--- src/rtl/nonzero_serializer_pkg.sv ---
// Shared types and constants for the nonzero serializer.
package nonzero_serializer_pkg;

  // Run control: RUN accepts groups, DRAIN finishes the last loaded group.
  typedef enum logic [1:0] {
    ST_IDLE  = 2'd0,
    ST_RUN   = 2'd1,
    ST_DRAIN = 2'd2
  } state_t;

  localparam int FIFO_DEPTH     = 4;
  localparam int FIFO_LOG_DEPTH = 2;

endpackage

--- src/rtl/nonzero_serializer_fifo.sv ---
// Small synchronous FIFO; read data is the head entry, visible combinationally.
module nonzero_serializer_fifo #(
  parameter int WIDTH     = 8,
  parameter int DEPTH     = 4,
  parameter int LOG_DEPTH = 2
) (
  input  logic             clk,
  input  logic             rst,
  input  logic             push,
  input  logic             pop,
  input  logic [WIDTH-1:0] wdata,
  output logic [WIDTH-1:0] rdata,
  output logic             empty,
  output logic             full,
  output logic             almost_full
);

  localparam logic [LOG_DEPTH-1:0] PTR_ONE  = (LOG_DEPTH)'(1);
  localparam logic [LOG_DEPTH:0]   CNT_ONE  = (LOG_DEPTH+1)'(1);
  localparam logic [LOG_DEPTH:0]   CNT_FULL = (LOG_DEPTH+1)'(DEPTH);
  localparam logic [LOG_DEPTH:0]   CNT_AF   = (LOG_DEPTH+1)'(DEPTH-1);

  logic [WIDTH-1:0]     mem [DEPTH];
  logic [LOG_DEPTH-1:0] rd_ptr, wr_ptr;
  logic [LOG_DEPTH:0]   count_r;
  logic                 do_push, do_pop;

  assign empty       = (count_r == '0);
  assign full        = (count_r == CNT_FULL);
  assign almost_full = (count_r >= CNT_AF);
  assign rdata       = mem[rd_ptr];

  // A push into a full FIFO is only taken when a pop frees a slot the same cycle.
  assign do_pop  = pop & ~empty;
  assign do_push = push & (~full | do_pop);

  // Pointer and occupancy tracking.
  always_ff @(posedge clk) begin
    if (!rst) begin
      rd_ptr  <= '0;
      wr_ptr  <= '0;
      count_r <= '0;
    end else begin
      if (do_push) wr_ptr <= wr_ptr + PTR_ONE;
      if (do_pop)  rd_ptr <= rd_ptr + PTR_ONE;
      case ({do_push, do_pop})
        2'b10:   count_r <= count_r + CNT_ONE;
        2'b01:   count_r <= count_r - CNT_ONE;
        default: count_r <= count_r;
      endcase
    end
  end

  // Storage write; contents need no reset since occupancy gates reads.
  always_ff @(posedge clk) begin
    if (do_push) mem[wr_ptr] <= wdata;
  end

endmodule

--- src/rtl/nonzero_serializer_lsb_priority_encoder.sv ---
// Index of the lowest set bit plus an any-set flag.
module lsb_priority_encoder #(
  parameter int WIDTH     = 4,
  parameter int LOG_WIDTH = 2
) (
  input  logic [WIDTH-1:0]     bits,
  output logic [LOG_WIDTH-1:0] idx,
  output logic                 any
);

  // Scan from the top down so the lowest set bit is the final winner.
  always_comb begin
    idx = '0;
    for (int i = WIDTH - 1; i >= 0; i--) begin
      if (bits[i]) idx = (LOG_WIDTH)'(i);
    end
    any = |bits;
  end

endmodule

--- src/rtl/nonzero_serializer.sv ---
// Serializes the nonzero elements of zero-flagged groups, one per cycle,
// under the same iteration-count control as the upstream detector.
import nonzero_serializer_pkg::*;

module nonzero_serializer #(
  parameter int GROUP_SIZE             = 4,
  parameter int LOG_GROUP_SIZE         = 2,
  parameter int DATA_WIDTH             = 8,
  parameter int LOG_MAX_ITERS          = 16,
  parameter int LOG_MAX_READS_PER_ITER = 16
) (
  input  logic                                        clk,
  input  logic                                        rst,
  input  logic                                        configure,
  input  logic [LOG_MAX_ITERS-1:0]                    num_iters,
  input  logic [LOG_MAX_READS_PER_ITER-1:0]           num_reads_per_iter,
  input  logic [GROUP_SIZE*DATA_WIDTH+GROUP_SIZE-1:0] data_in,
  input  logic                                        valid_in,
  output logic                                        avail_out,
  output logic [DATA_WIDTH-1:0]                       data_out,
  output logic [LOG_GROUP_SIZE-1:0]                   index_out,
  output logic                                        last_out,
  output logic                                        valid_out,
  input  logic                                        avail_in,
  output logic                                        done_out
);

  localparam int EW = GROUP_SIZE * DATA_WIDTH;
  localparam int W  = EW + GROUP_SIZE;

  localparam logic [LOG_MAX_ITERS-1:0]          ITER_ONE = (LOG_MAX_ITERS)'(1);
  localparam logic [LOG_MAX_READS_PER_ITER-1:0] READ_ONE = (LOG_MAX_READS_PER_ITER)'(1);
  localparam logic [GROUP_SIZE-1:0]             BIT_ONE  = (GROUP_SIZE)'(1);

  state_t                            st_r, st_nx;
  logic [LOG_MAX_ITERS-1:0]          iters_r;
  logic [LOG_MAX_READS_PER_ITER-1:0] reads_r, reads_copy_r;
  logic [EW-1:0]                     data_r;
  logic [GROUP_SIZE-1:0]             pend_r;

  logic [W-1:0]              head;
  logic                      empty, full, almost_full;
  logic [LOG_GROUP_SIZE-1:0] idx;
  logic                      any, single, emit, last_emit, load, final_load, cfg_zero;

  nonzero_serializer_fifo #(
    .WIDTH    (W),
    .DEPTH    (FIFO_DEPTH),
    .LOG_DEPTH(FIFO_LOG_DEPTH)
  ) u_fifo (
    .clk        (clk),
    .rst        (rst),
    .push       (valid_in),
    .pop        (load),
    .wdata      (data_in),
    .rdata      (head),
    .empty      (empty),
    .full       (full),
    .almost_full(almost_full)
  );

  lsb_priority_encoder #(
    .WIDTH    (GROUP_SIZE),
    .LOG_WIDTH(LOG_GROUP_SIZE)
  ) u_enc (
    .bits(pend_r),
    .idx (idx),
    .any (any)
  );

  assign avail_out  = ~almost_full & ~full;
  assign single     = ((pend_r & (pend_r - BIT_ONE)) == '0);
  assign emit       = any & avail_in;
  assign last_emit  = emit & single;
  assign cfg_zero   = (num_iters == '0) || (num_reads_per_iter == '0);
  // A load overlaps the final emit of the previous group so groups stream without a bubble.
  assign load       = (st_r == ST_RUN) & ~configure & ~empty & (~any | last_emit);
  assign final_load = load & (reads_r == READ_ONE) & (iters_r == ITER_ONE);

  // Output element is the lowest still-pending one; zeroed when nothing is emitted.
  always_comb begin
    valid_out = emit;
    data_out  = '0;
    index_out = '0;
    last_out  = 1'b0;
    if (emit) begin
      data_out  = data_r[idx*DATA_WIDTH +: DATA_WIDTH];
      index_out = idx;
      last_out  = single;
    end
  end

  // Run-control state register.
  always_ff @(posedge clk) begin
    if (!rst) st_r <= ST_IDLE;
    else      st_r <= st_nx;
  end

  // Next state and end-of-run pulse; configure overrides everything.
  always_comb begin
    st_nx    = st_r;
    done_out = 1'b0;
    unique case (st_r)
      ST_IDLE:  st_nx = ST_IDLE;
      ST_RUN:   if (final_load) st_nx = ST_DRAIN;
      ST_DRAIN: if (!any) begin
        done_out = 1'b1;
        st_nx    = ST_IDLE;
      end
      default:  st_nx = ST_IDLE;
    endcase
    if (configure) st_nx = cfg_zero ? ST_IDLE : ST_RUN;
  end

  // Group register, pending mask and iteration counters.
  always_ff @(posedge clk) begin
    if (!rst) begin
      iters_r      <= '0;
      reads_r      <= '0;
      reads_copy_r <= '0;
      data_r       <= '0;
      pend_r       <= '0;
    end else if (configure) begin
      iters_r      <= num_iters;
      reads_r      <= num_reads_per_iter;
      reads_copy_r <= num_reads_per_iter;
      pend_r       <= '0;
    end else if (load) begin
      data_r <= head[EW-1:0];
      pend_r <= ~head[W-1 -: GROUP_SIZE];
      if (reads_r == READ_ONE) begin
        if (iters_r != ITER_ONE) begin
          iters_r <= iters_r - ITER_ONE;
          reads_r <= reads_copy_r;
        end
      end else begin
        reads_r <= reads_r - READ_ONE;
      end
    end else if (emit) begin
      pend_r <= pend_r & ~(BIT_ONE << idx);
    end
  end

endmodule

--- config.mk ---
export PLATFORM = asap7
export DESIGN_NAME = nonzero_serializer
export DESIGN_NICKNAME = d
export VERILOG_FILES = /design/src/rtl/nonzero_serializer_pkg.sv /design/src/rtl/nonzero_serializer_fifo.sv /design/src/rtl/nonzero_serializer_lsb_priority_encoder.sv /design/src/rtl/nonzero_serializer.sv
export SDC_FILE = /design/constraint.sdc
export NUM_CORES = 1
export LEC_CHECK = 0
export BUFFER_PORTS_ARGS = -buffer_cell BUFx4_ASAP7_75t_R
export CAP_MARGIN = 10
export CORE_MARGIN = 1.5
export CORE_UTILIZATION = 50
export CORNER = WC
export CTS_CLUSTER_SIZE = 40
export DETAILED_ROUTE_END_ITERATION = 16
export GPL_TIMING_DRIVEN = 0
export PLACE_DENSITY = 0.74
export SLEW_MARGIN = 20
export SYNTH_ARGS = -nofsm -noshare
export SYNTH_HDL_FRONTEND = slang
export SYNTH_SLANG_ARGS = --single-unit
--- constraint.sdc ---
# times in ps, capacitances in fF
create_clock -name clk -period 1240 [get_ports clk]
set_input_delay 0 -clock clk [delete_from_list [all_inputs] [get_ports clk]]
set_output_delay 0 -clock clk [all_outputs]
set_load 2 [all_outputs]
==> flow_summary.json, run 1 <==
{
  "wl_m3_um": 2064,
  "area_growth_syn_to_layout_pct": 24.37,
  "dr_wl_m4_um": 418,
  "drv_slew": 0,
  "drv_cap": 0,
  "cp_max_fo": 10,
  "grtUsageTotal_pct": 10.64,
  "dp.cells": 1598,
  "clock.fmax_mhz": 1676,
  "critPathMostFrequentCell": "AND2x2",
  "leakagePower_nw": 2774,
  "critical_path.top_delay_family": "buffers and inverters",
  "crit_path_cell_trace": "BUFx3, AND2x2, AND2x2, BUFx2, NAND2x1, OA211x2, OA21x2, BUFx4",
  "hold_viol": 0,
  "cp-start-kind": "flop",
  "vdd_drop_max_uv": 972.1,
  "status": "finished clean",
  "cp.buffers_inverters": 3,
  "synth_compound_area_share_pct": 25.62,
  "htree_levels": 1,
  "critPathMaxStageDelay_ps": 74,
  "path_class": "flop to primary output",
  "grt_pass1_wl_um": 6459,
  "die_w_um": 21.66,
  "cts_buffer_depth": 3,
  "cts_tree": "done",
  "drt_pre_antenna_iters": 4,
  "worstPathArrival_ps": 597,
  "root_buffer": "BUFx4",
  "pin_count": 87,
  "yosysWarnings": 1,
  "setup_viol_count_final": 0,
  "clock_latency_ps": 150,
  "ant_nets": 0,
  "end_kind": "primary output",
  "worst_pin_slew_ps": 151.4,
  "core_um2": 342.0,
  "drt_iter0_drc": 317,
  "synth_fa_ha_area_share_pct": 0.07540,
  "period_share_pct": 48.12,
  "fin_worst_skew_ps": 12.36,
  "synth_nets": 1451,
  "pre_cts_ws_ps": 695.5,
  "clkTransAtPathRegs_ps": 24,
  "gp_congestion": 0.5907,
  "die-height_um": 21.66,
  "cts_setup_buffers": 0,
  "stdcell_count": 1960,
  "synth_cell_types": 39,
  "post-dp-hpwl_um": 2857,
  "clock_sinks": 239,
  "synthArstFlopShare_pct": 0,
  "layout_setup_ws_ps": 643.3,
  "maxSlewHeadroom_pct": 52.68,
  "syn_inst": 1378,
  "ys.flop_type": "DFFHQNx1",
  "setup_tns_ps": 0,
  "drc": 0,
  "worstPathRequired_ps": 1240,
  "crit_slowest_cell": "DFFHQNx1",
  "via_count": 13950,
  "hold_class": "input pin to flop",
  "synthSimpleGateAreaFrac_pct": 22.09,
  "grt_max_degree": 15,
  "synth_comb_area_leader": "compound AO/OA/AOI/OAI gates",
  "routed_wl_um": 4221,
  "fp-row-count": 68,
  "final_nets": 1877,
  "placed_area_um2": 186.6,
  "start_util_pct": 50.88,
  "highest_layer": "M5",
  "gr-total-overflow": 0,
  "fin_crit_ps": 596.7,
  "die_area_um2": 469.0,
  "rsz0062_at_grt": "no",
  "place.port_buffers": 84,
  "syn_area_um2": 174.0,
  "wl_per_cell_um": 2.154,
  "yosysSeqAreaShare_pct": 40.04,
  "antenna_cells": 0,
  "wl_m2_um": 1611,
  "cts_buffers": 29,
  "grt_pass1_vias": 12800,
  "power_density_nw_per_um2": 2652,
  "total_power_mw": 0.5740,
  "synth.avg_cell_area_um2": 0.1263,
  "synth_xor_area_share_pct": 1.106,
  "fin_area_um2": 216.5,
  "drive_above_1_share_pct": 50.27,
  "synth-seq-cells": 239,
  "avgViaCountPerCell": 7.118
}
## registers in the layout, indices dropped and copies added (netlist names), named ones only
| register | count |
|---|---|
| data_r | 32 |
| iters_r | 16 |
| pend_r | 4 |
| reads_copy_r | 16 |
| reads_r | 16 |
| st_r | 2 |
| u_fifo.count_r | 3 |
| u_fifo.mem | 144 |
| u_fifo.rd_ptr | 2 |
| u_fifo.wr_ptr | 2 |
## worst min-delay path, delay by kind of cell
kind            cells  cell delay (ps)
compound gates      2               62
buf+inv             4              116
## cells by family (layout without fill, tap and decap cells)
logic type	after synthesis	count (layout)
buffers and inverters	289	735
AND/OR/NAND/NOR	429	429
adder cells (fa/ha/maj)	1	1
XOR/XNOR	12	12
flip-flops	239	239
AO/OA/AOI/OAI	408	408
## cells in the mapped netlist, drive strengths merged (2+ instances only)
master / count / share of area (%)
OR5: 3 / 0.20
INV: 144 / 3.6
AOI22: 2 / 0.17
AOI211: 10 / 1.0
AO21: 91 / 4.6
AND4: 18 / 1.1
NOR2: 88 / 4.4
AND3: 29 / 1.5
AND2: 36 / 1.8
NAND3: 2 / 0.18
AND5: 6 / 0.40
AO22: 7 / 0.53
AOI21: 7 / 0.47
BUF: 145 / 7.4
OR4: 13 / 0.76
XOR2: 3 / 0.28
OR3: 48 / 2.4
XNOR2: 9 / 0.83
NAND2: 179 / 9.0
OA21: 120 / 7.0
OA211: 144 / 9.7
OAI21: 3 / 0.20
AO221: 8 / 0.68
AO32: 11 / 0.74
OR2: 7 / 0.35
DFFHQN: 239 / 40
## area by class of cell
type                            count  area, µm²
Buffer                            145      12.96
Inverter                          144      6.299
Multi-Input combinational cell    850      85.09
Sequential cell                   239      69.69
Fill cell                        1805      125.6
Clock inverter                      1    0.07290
Clock buffer                       50      7.130
Timing Repair Buffer              395      31.24
Tap cell                          136      3.966
## repair_timing
item,4_1_cts,5_1_grt
endpoints found under the hold margin,201,8
hold buffers,303,8
gates resized for setup,0,0
## path summary, 6_finish.rpt
kind,from,to,slack (ps),cells past startpoint
setup / recovery,pend_r[0]$_SDFFE_PP0P_,data_out[2],643,8
hold / removal,num_iters[9],iters_r[9]$_SDFFE_PN0P_,7,6
setup reg to reg,u_fifo.count_r[1]$_SDFFE_PN0P_,pend_r[0]$_SDFFE_PP0P_,660,9
hold reg to reg,u_fifo.mem[3][1]$_DFFE_PP_,u_fifo.mem[3][1]$_DFFE_PP_,97,2
## routing by layer
layer	global-route usage (%)	vias to the layer above
M4	1.946	121
M2	24.97	7511
M1	-	5503
M3	22.39	817
M5	2.064	0
M7	0	-
M6	0	0
## layout by cell type (no fill, tap or decap), types with 6 or more instances in the layout
cell      instances
AO221x1           7
AOI211x1         10
XNOR2x2           9
OR4x1            13
AO21x1           90
INVx1           144
AO32x1           11
AND5x1            6
OA21x2          120
OR3x1            48
BUFx12f           6
BUFx4f           11
AND2x2           35
AOI21x1           7
BUFx2           428
OA211x2         144
BUFx6f           12
BUFx8            26
AND3x1           29
BUFx4            87
BUFx3            17
NAND2x1         179
NOR2x1           88
AO22x1            7
DFFHQNx1        239
OR2x2             7
AND4x1           18
## where the power goes
| group | switching, mW | total (mW) | leakage (nW) | internal [mW] |
|---|---|---|---|---|
| Sequential | 0.0283 | 0.273 | 712 | 0.244 |
| Combinational | 0.0580 | 0.155 | 1930 | 0.0953 |
| Clock | 0.0634 | 0.146 | 129 | 0.0822 |
## stage by stage
stage               utilization [%]  hold slack [ps]
floorplan                         -            9.583
global placement              54.55            53.97
detailed placement            54.55            53.72
CTS                           63.11           0.1342
global route                  63.28           0.2076
finish                        63.28            7.137
Note: power is estimated with default switching activity, not from simulation.
==> run 2: changes to the inputs <==
Settings changed: PLACE_DENSITY 0.74 to 0.76.
Clock period 1240 ps to 515 ps, I/O delays scaled along.
==> flow_summary.json, run 2 (synthesis results as in run 1) <==
{
  "status": "finished with violations",
  "violations": "setup timing",
  "wl_per_cell_um": 2.179,
  "holdPathStages": 6,
  "pin_count": 87,
  "cts_buffers": 29,
  "critPathMostFrequentCell": "BUFx6f",
  "hold_viol": 0,
  "leakagePower_nw": 2937,
  "hold_class": "input pin to flop",
  "power_density_nw_per_um2": 6319,
  "clock_latency_ps": 151,
  "top_regs": "u_fifo.mem x144, data_r x32",
  "drt_pre_antenna_iters": 4,
  "area_growth_syn_to_layout_pct": 26.38,
  "place.port_buffers": 84,
  "layout_setup_ws_ps": -2.140,
  "stdcell_count": 1956,
  "crit_slowest_cell": "DFFHQNx1",
  "crit_path_cell_trace": "BUFx6f, NAND2x2, AND2x4, BUFx12f, NAND2x1, OA211x2, OA21x2, BUFx6f",
  "clkTransAtPathRegs_ps": 25,
  "dr_wl_m4_um": 429,
  "hold_slack_ps": 4.253,
  "avgViaCountPerCell": 7.233,
  "grt_pass1_vias": 12460,
  "gr-total-overflow": 0,
  "cp-start-kind": "flop",
  "end_kind": "primary output",
  "fin_area_um2": 220.0,
  "maxSlewHeadroom_pct": 62.03,
  "core_um2": 342.0,
  "rr_worst_depth": 7,
  "setup_tns_ps": -7.076,
  "dp.cells": 1598,
  "htree_levels": 1,
  "die_w_um": 21.66,
  "fin_worst_skew_ps": 13.05,
  "drv_slew": 0,
  "grt_max_degree": 15,
  "critPathMaxStageDelay_ps": 87,
  "root_buffer": "BUFx4",
  "pre_cts_ws_ps": -20.23,
  "vdd_drop_max_uv": 3059,
  "clock_sinks": 239,
  "drive_above_1_share_pct": 50.60,
  "path_class": "flop to primary output",
  "antenna_cells": 0,
  "setup_viol_count_final": 5,
  "grtUsageTotal_pct": 10.49,
  "cp_max_fo": 7,
  "wl_m3_um": 2086,
  "drc": 0,
  "routed_wl_um": 4262,
  "clock.fmax_mhz": 1934,
  "via_count": 14150,
  "ant_nets": 0,
  "wl_m2_um": 1634,
  "drv_cap": 0,
  "placed_area_um2": 186.6,
  "period_share_pct": 100.4,
  "final_common_cell": "BUFx2",
  "final_cell_mix": "393 x BUFx2, 239 x DFFHQNx1, 174 x NAND2x1",
  "start_util_pct": 50.88,
  "largest_reg_flops": 144,
  "die_area_um2": 469.0,
  "worstPathRequired_ps": 515,
  "fp-row-count": 68,
  "cts_tree": "done",
  "drt_iter0_drc": 287,
  "worstPathArrival_ps": 517,
  "final_nets": 1871,
  "rsz0062_at_grt": "yes",
  "worst_pin_slew_ps": 121.5,
  "top_register": "u_fifo.mem",
  "gp_congestion": 0.5810,
  "grt_pass1_wl_um": 6360,
  "cts_buffer_depth": 3,
  "post-dp-hpwl_um": 2817,
  "fin_crit_ps": 517.1,
  "die-height_um": 21.66
}
-- run 2: changes by cell type in the layout (fill, tap and decap cells not counted), sizes merged --
cell / delta
BUF: -5
INV: +1
-- run 2: per-stage QoR --
step	power [mW]	utilization, %
after floorplan	0.9405	-
after global placement	0.9841	54.55
after detailed placement	0.9882	54.55
after CTS	1.378	62.96
after global routing	1.428	64.31
final	1.390	64.31
-- run 2: cell type report --
class / instances / area (µm²)
buffer: 144 / 14.70
tap: 136 / 3.966
clock inverter: 2 / 0.1458
timing repair buffer: 390 / 31.87
sequential: 239 / 69.69
fill: 1720 / 122.1
clock buffer: 51 / 7.684
multi-input combinational: 850 / 85.60
inverter: 144 / 6.299
-- run 2: repair_timing --
| item | CTS | global route |
|---|---|---|
| gates cloned | 1 | 7 |
| setup buffers | 9 | 16 |
| resized for setup | 37 | 52 |
| pin swaps | 14 | 7 |
| hold buffers | 260 | 13 |
| hold endpoints to repair | 201 | 17 |
| endpoints found under the setup margin | 43 | 147 |
-- run 2: path summary, 6_finish.rpt --
kind / start / endpoint / slack (ps)
setup / recovery: pend_r[2]$_SDFFE_PP0P_ / data_out[4] / -2
hold / removal: data_in[35] / u_fifo.mem[2][35]$_DFFE_PP_ / 4
setup reg to reg: iters_r[13]$_SDFFE_PN0P_ / reads_r[2]$_SDFFE_PN0P_ / 7
hold reg to reg: u_fifo.mem[3][19]$_DFFE_PP_ / u_fifo.mem[3][19]$_DFFE_PP_ / 97
-- run 2: critical path, delay by kind of cell (launching register included) --
kind | cells | cell delay, ps
compound gates | 2 | 98
buf+inv | 3 | 104
flops | 1 | 87
simple gates | 3 | 73
-- run 2: power breakdown --
group          internal, mW  switching, mW
clock network         0.218          0.156
registers             0.587         0.0683
logic                 0.221          0.137
-- run 2: layer usage --
metal	track usage (%)	vias to the layer above	part of all wire, %
M7	0	-	0
M6	0	0	0
M5	2.020	0	2.6
M4	1.712	120	10
M3	21.86	895	49
M2	25.11	7639	38
M1	-	5493	-
==> run 3: changes to the inputs <==
Settings changed: PLACE_DENSITY 0.76 to 0.84.
==> flow_summary.json, run 3 (synthesis results as in run 1) <==
{
  "status": "finished with violations",
  "violations": "setup timing",
  "p_int_mw": 0.9970,
  "drt_pre_antenna_iters": 6,
  "pwr-share-clk_pct": 25.2,
  "worstPathRequired_ps": 515,
  "cts_buffer_depth": 3,
  "die_w_um": 21.66,
  "clock_latency_ps": 150,
  "start_util_pct": 50.88,
  "worst_pin_slew_ps": 137.0,
  "final_common_cell": "BUFx2",
  "grt_max_degree": 16,
  "cts_buffers": 29,
  "top_regs": "u_fifo.mem x144, data_r x32",
  "avgViaCountPerCell": 7.274,
  "dr_wl_m4_um": 500,
  "antenna_cells": 0,
  "post-dp-hpwl_um": 2823,
  "drc": 0,
  "wl_per_cell_um": 2.202,
  "hold_class": "input pin to flop",
  "largest_reg_flops": 144,
  "power.switching_mw": 0.3590,
  "power_density_nw_per_um2": 6230,
  "worstPathArrival_ps": 518,
  "top_register": "u_fifo.mem",
  "post-route-util_pct": 63.77,
  "p_seq_share_pct": 48.3,
  "pin_count": 87,
  "drv_cap": 0,
  "layout_setup_ws_ps": -2.813,
  "vdd_drop_max_uv": 2601,
  "area_growth_syn_to_layout_pct": 25.33,
  "rsz0062_at_grt": "yes",
  "place.port_buffers": 84,
  "path_class": "flop to primary output",
  "r2r-start": "reads_r[5]$_SDFFE_PN0P_",
  "grtUsageTotal_pct": 10.77,
  "drv_slew": 0,
  "r2r_slack_ps": 6,
  "cp-start-kind": "flop",
  "worstSetupStartpoint": "pend_r[2]$_SDFFE_PP0P_",
  "final_cell_mix": "418 x BUFx2, 239 x DFFHQNx1, 176 x NAND2x1",
  "cp_max_fo": 7,
  "setup_tns_ps": -5.410,
  "root_buffer": "BUFx4",
  "core_um2": 342.0,
  "leakagePower_nw": 2862,
  "die-height_um": 21.66,
  "p_comb_share_pct": 26.5,
  "gr-total-overflow": 0,
  "maxSlewHeadroom_pct": 57.20,
  "reg2reg_to": "reads_r[15]$_SDFFE_PN0P_",
  "end_kind": "primary output",
  "ant_nets": 0,
  "die_area_um2": 469.0,
  "wl_m2_um": 1454,
  "period_share_pct": 100.5,
  "drt_iter0_drc": 227,
  "hold_viol": 0,
  "fill_cells": 1565,
  "drive_above_1_share_pct": 50.74,
  "routed_wl_um": 4323,
  "switching_share_pct": 26.42,
  "setup_viol_count_final": 6,
  "wl_m3_um": 2218,
  "clock.fmax_mhz": 1931,
  "cts_tree": "done",
  "clkTransAtPathRegs_ps": 24,
  "fp-row-count": 68,
  "total_power_mw": 1.359,
  "fin_worst_skew_ps": 13.09,
  "clock_sinks": 239,
  "rr_worst_depth": 8,
  "critPathCapture": "data_out[2]",
  "via_count": 14280,
  "final_nets": 1880,
  "fin_crit_ps": 517.8,
  "htree_levels": 1,
  "grt_pass1_vias": 13090,
  "holdPathStages": 6,
  "grt_pass1_wl_um": 6537,
  "gp_congestion": 0.5930
}
run 3: cell count changes in the layout (fill, tap and decap cells not counted), moves of 2 or more:
| cell | change |
|---|---|
| BUFx10 | -6 |
| BUFx12f | -7 |
| BUFx2 | +25 |
| BUFx3 | -5 |
| NAND2x1 | +2 |
| NAND2x2 | -2 |
run 3: metrics by stage:
stage | setup WS (ps) | hold WS (ps) | instances | area [µm²]
floorplan | 46.06 | 9.583 | 1378 | 174.0
global placement | -14.60 | 53.69 | 1598 | 186.6
detailed placement | -12.93 | 53.75 | 1598 | 186.6
CTS | -10.16 | 0.08815 | 1926 | 214.9
global route | -18.34 | 0.5200 | 1963 | 218.1
finish | -2.813 | 7.394 | 1963 | 218.1
run 3: cell type report:
cell class	count	area, µm²	share of cell area [%]
clock inverter	2	0.1895	0.08689
clock buffer	49	6.882	3.155
inverter	144	6.299	2.888
timing repair buffer	398	31.97	14.66
buffer	145	13.69	6.276
tap	136	3.966	1.818
sequential	239	69.69	31.95
multi-input combinational	850	85.44	39.17
run 3: metal layers:
metal / track usage, % / vias up / share of wire (%)
M7: 0 / - / 0
M3: 23.59 / 1093 / 51
M6: 0 / 0 / 0.023
M2: 23.74 / 7540 / 34
M4: 1.996 / 135 / 12
M1: - / 5509 / -
M5: 2.523 / 2 / 3.4
run 3: worst min-delay path by stage:
stage                     startpoint                     endpoint  slack (ps)
2_1_floorplan           num_iters[4]      iters_r[4]$_SDFFE_PN0P_          10
3_3_place_gp            num_iters[4]      iters_r[4]$_SDFFE_PN0P_          54
3_5_place_dp            num_iters[4]      iters_r[4]$_SDFFE_PN0P_          54
4_1_cts        num_reads_per_iter[3]      reads_r[3]$_SDFFE_PN0P_        0.09
5_1_grt                   data_in[3]   u_fifo.mem[2][3]$_DFFE_PP_         0.5
6_report                 data_in[35]  u_fifo.mem[2][35]$_DFFE_PP_           7
run 3: worst max-delay path, cell delays in order (launching register included):
cell,delay (ps)
DFFHQNx1,86
BUFx6f,40
NAND2x2,20
AND2x4,43
BUFx6f,36
NAND2x1,13
OA211x2,55
OA21x2,41
BUFx6f,28
run 3: power by group through the flow:
stage	combinational, mW	sequential [mW]	clock, mW
after global placement	0.313	0.668	0
after CTS	0.350	0.656	0.342
after global routing	0.376	0.662	0.358
after floorplan	0.278	0.663	0
after detailed placement	0.318	0.670	0
final	0.360	0.656	0.343
run 3: timing repair:
action	in CTS	in global routing
cloned	2	1
hold endpoints to repair	201	31
setup endpoints to repair	29	67
hold buffers	265	19
setup buffers	10	17
resized for setup	31	20
pin swaps	7	18
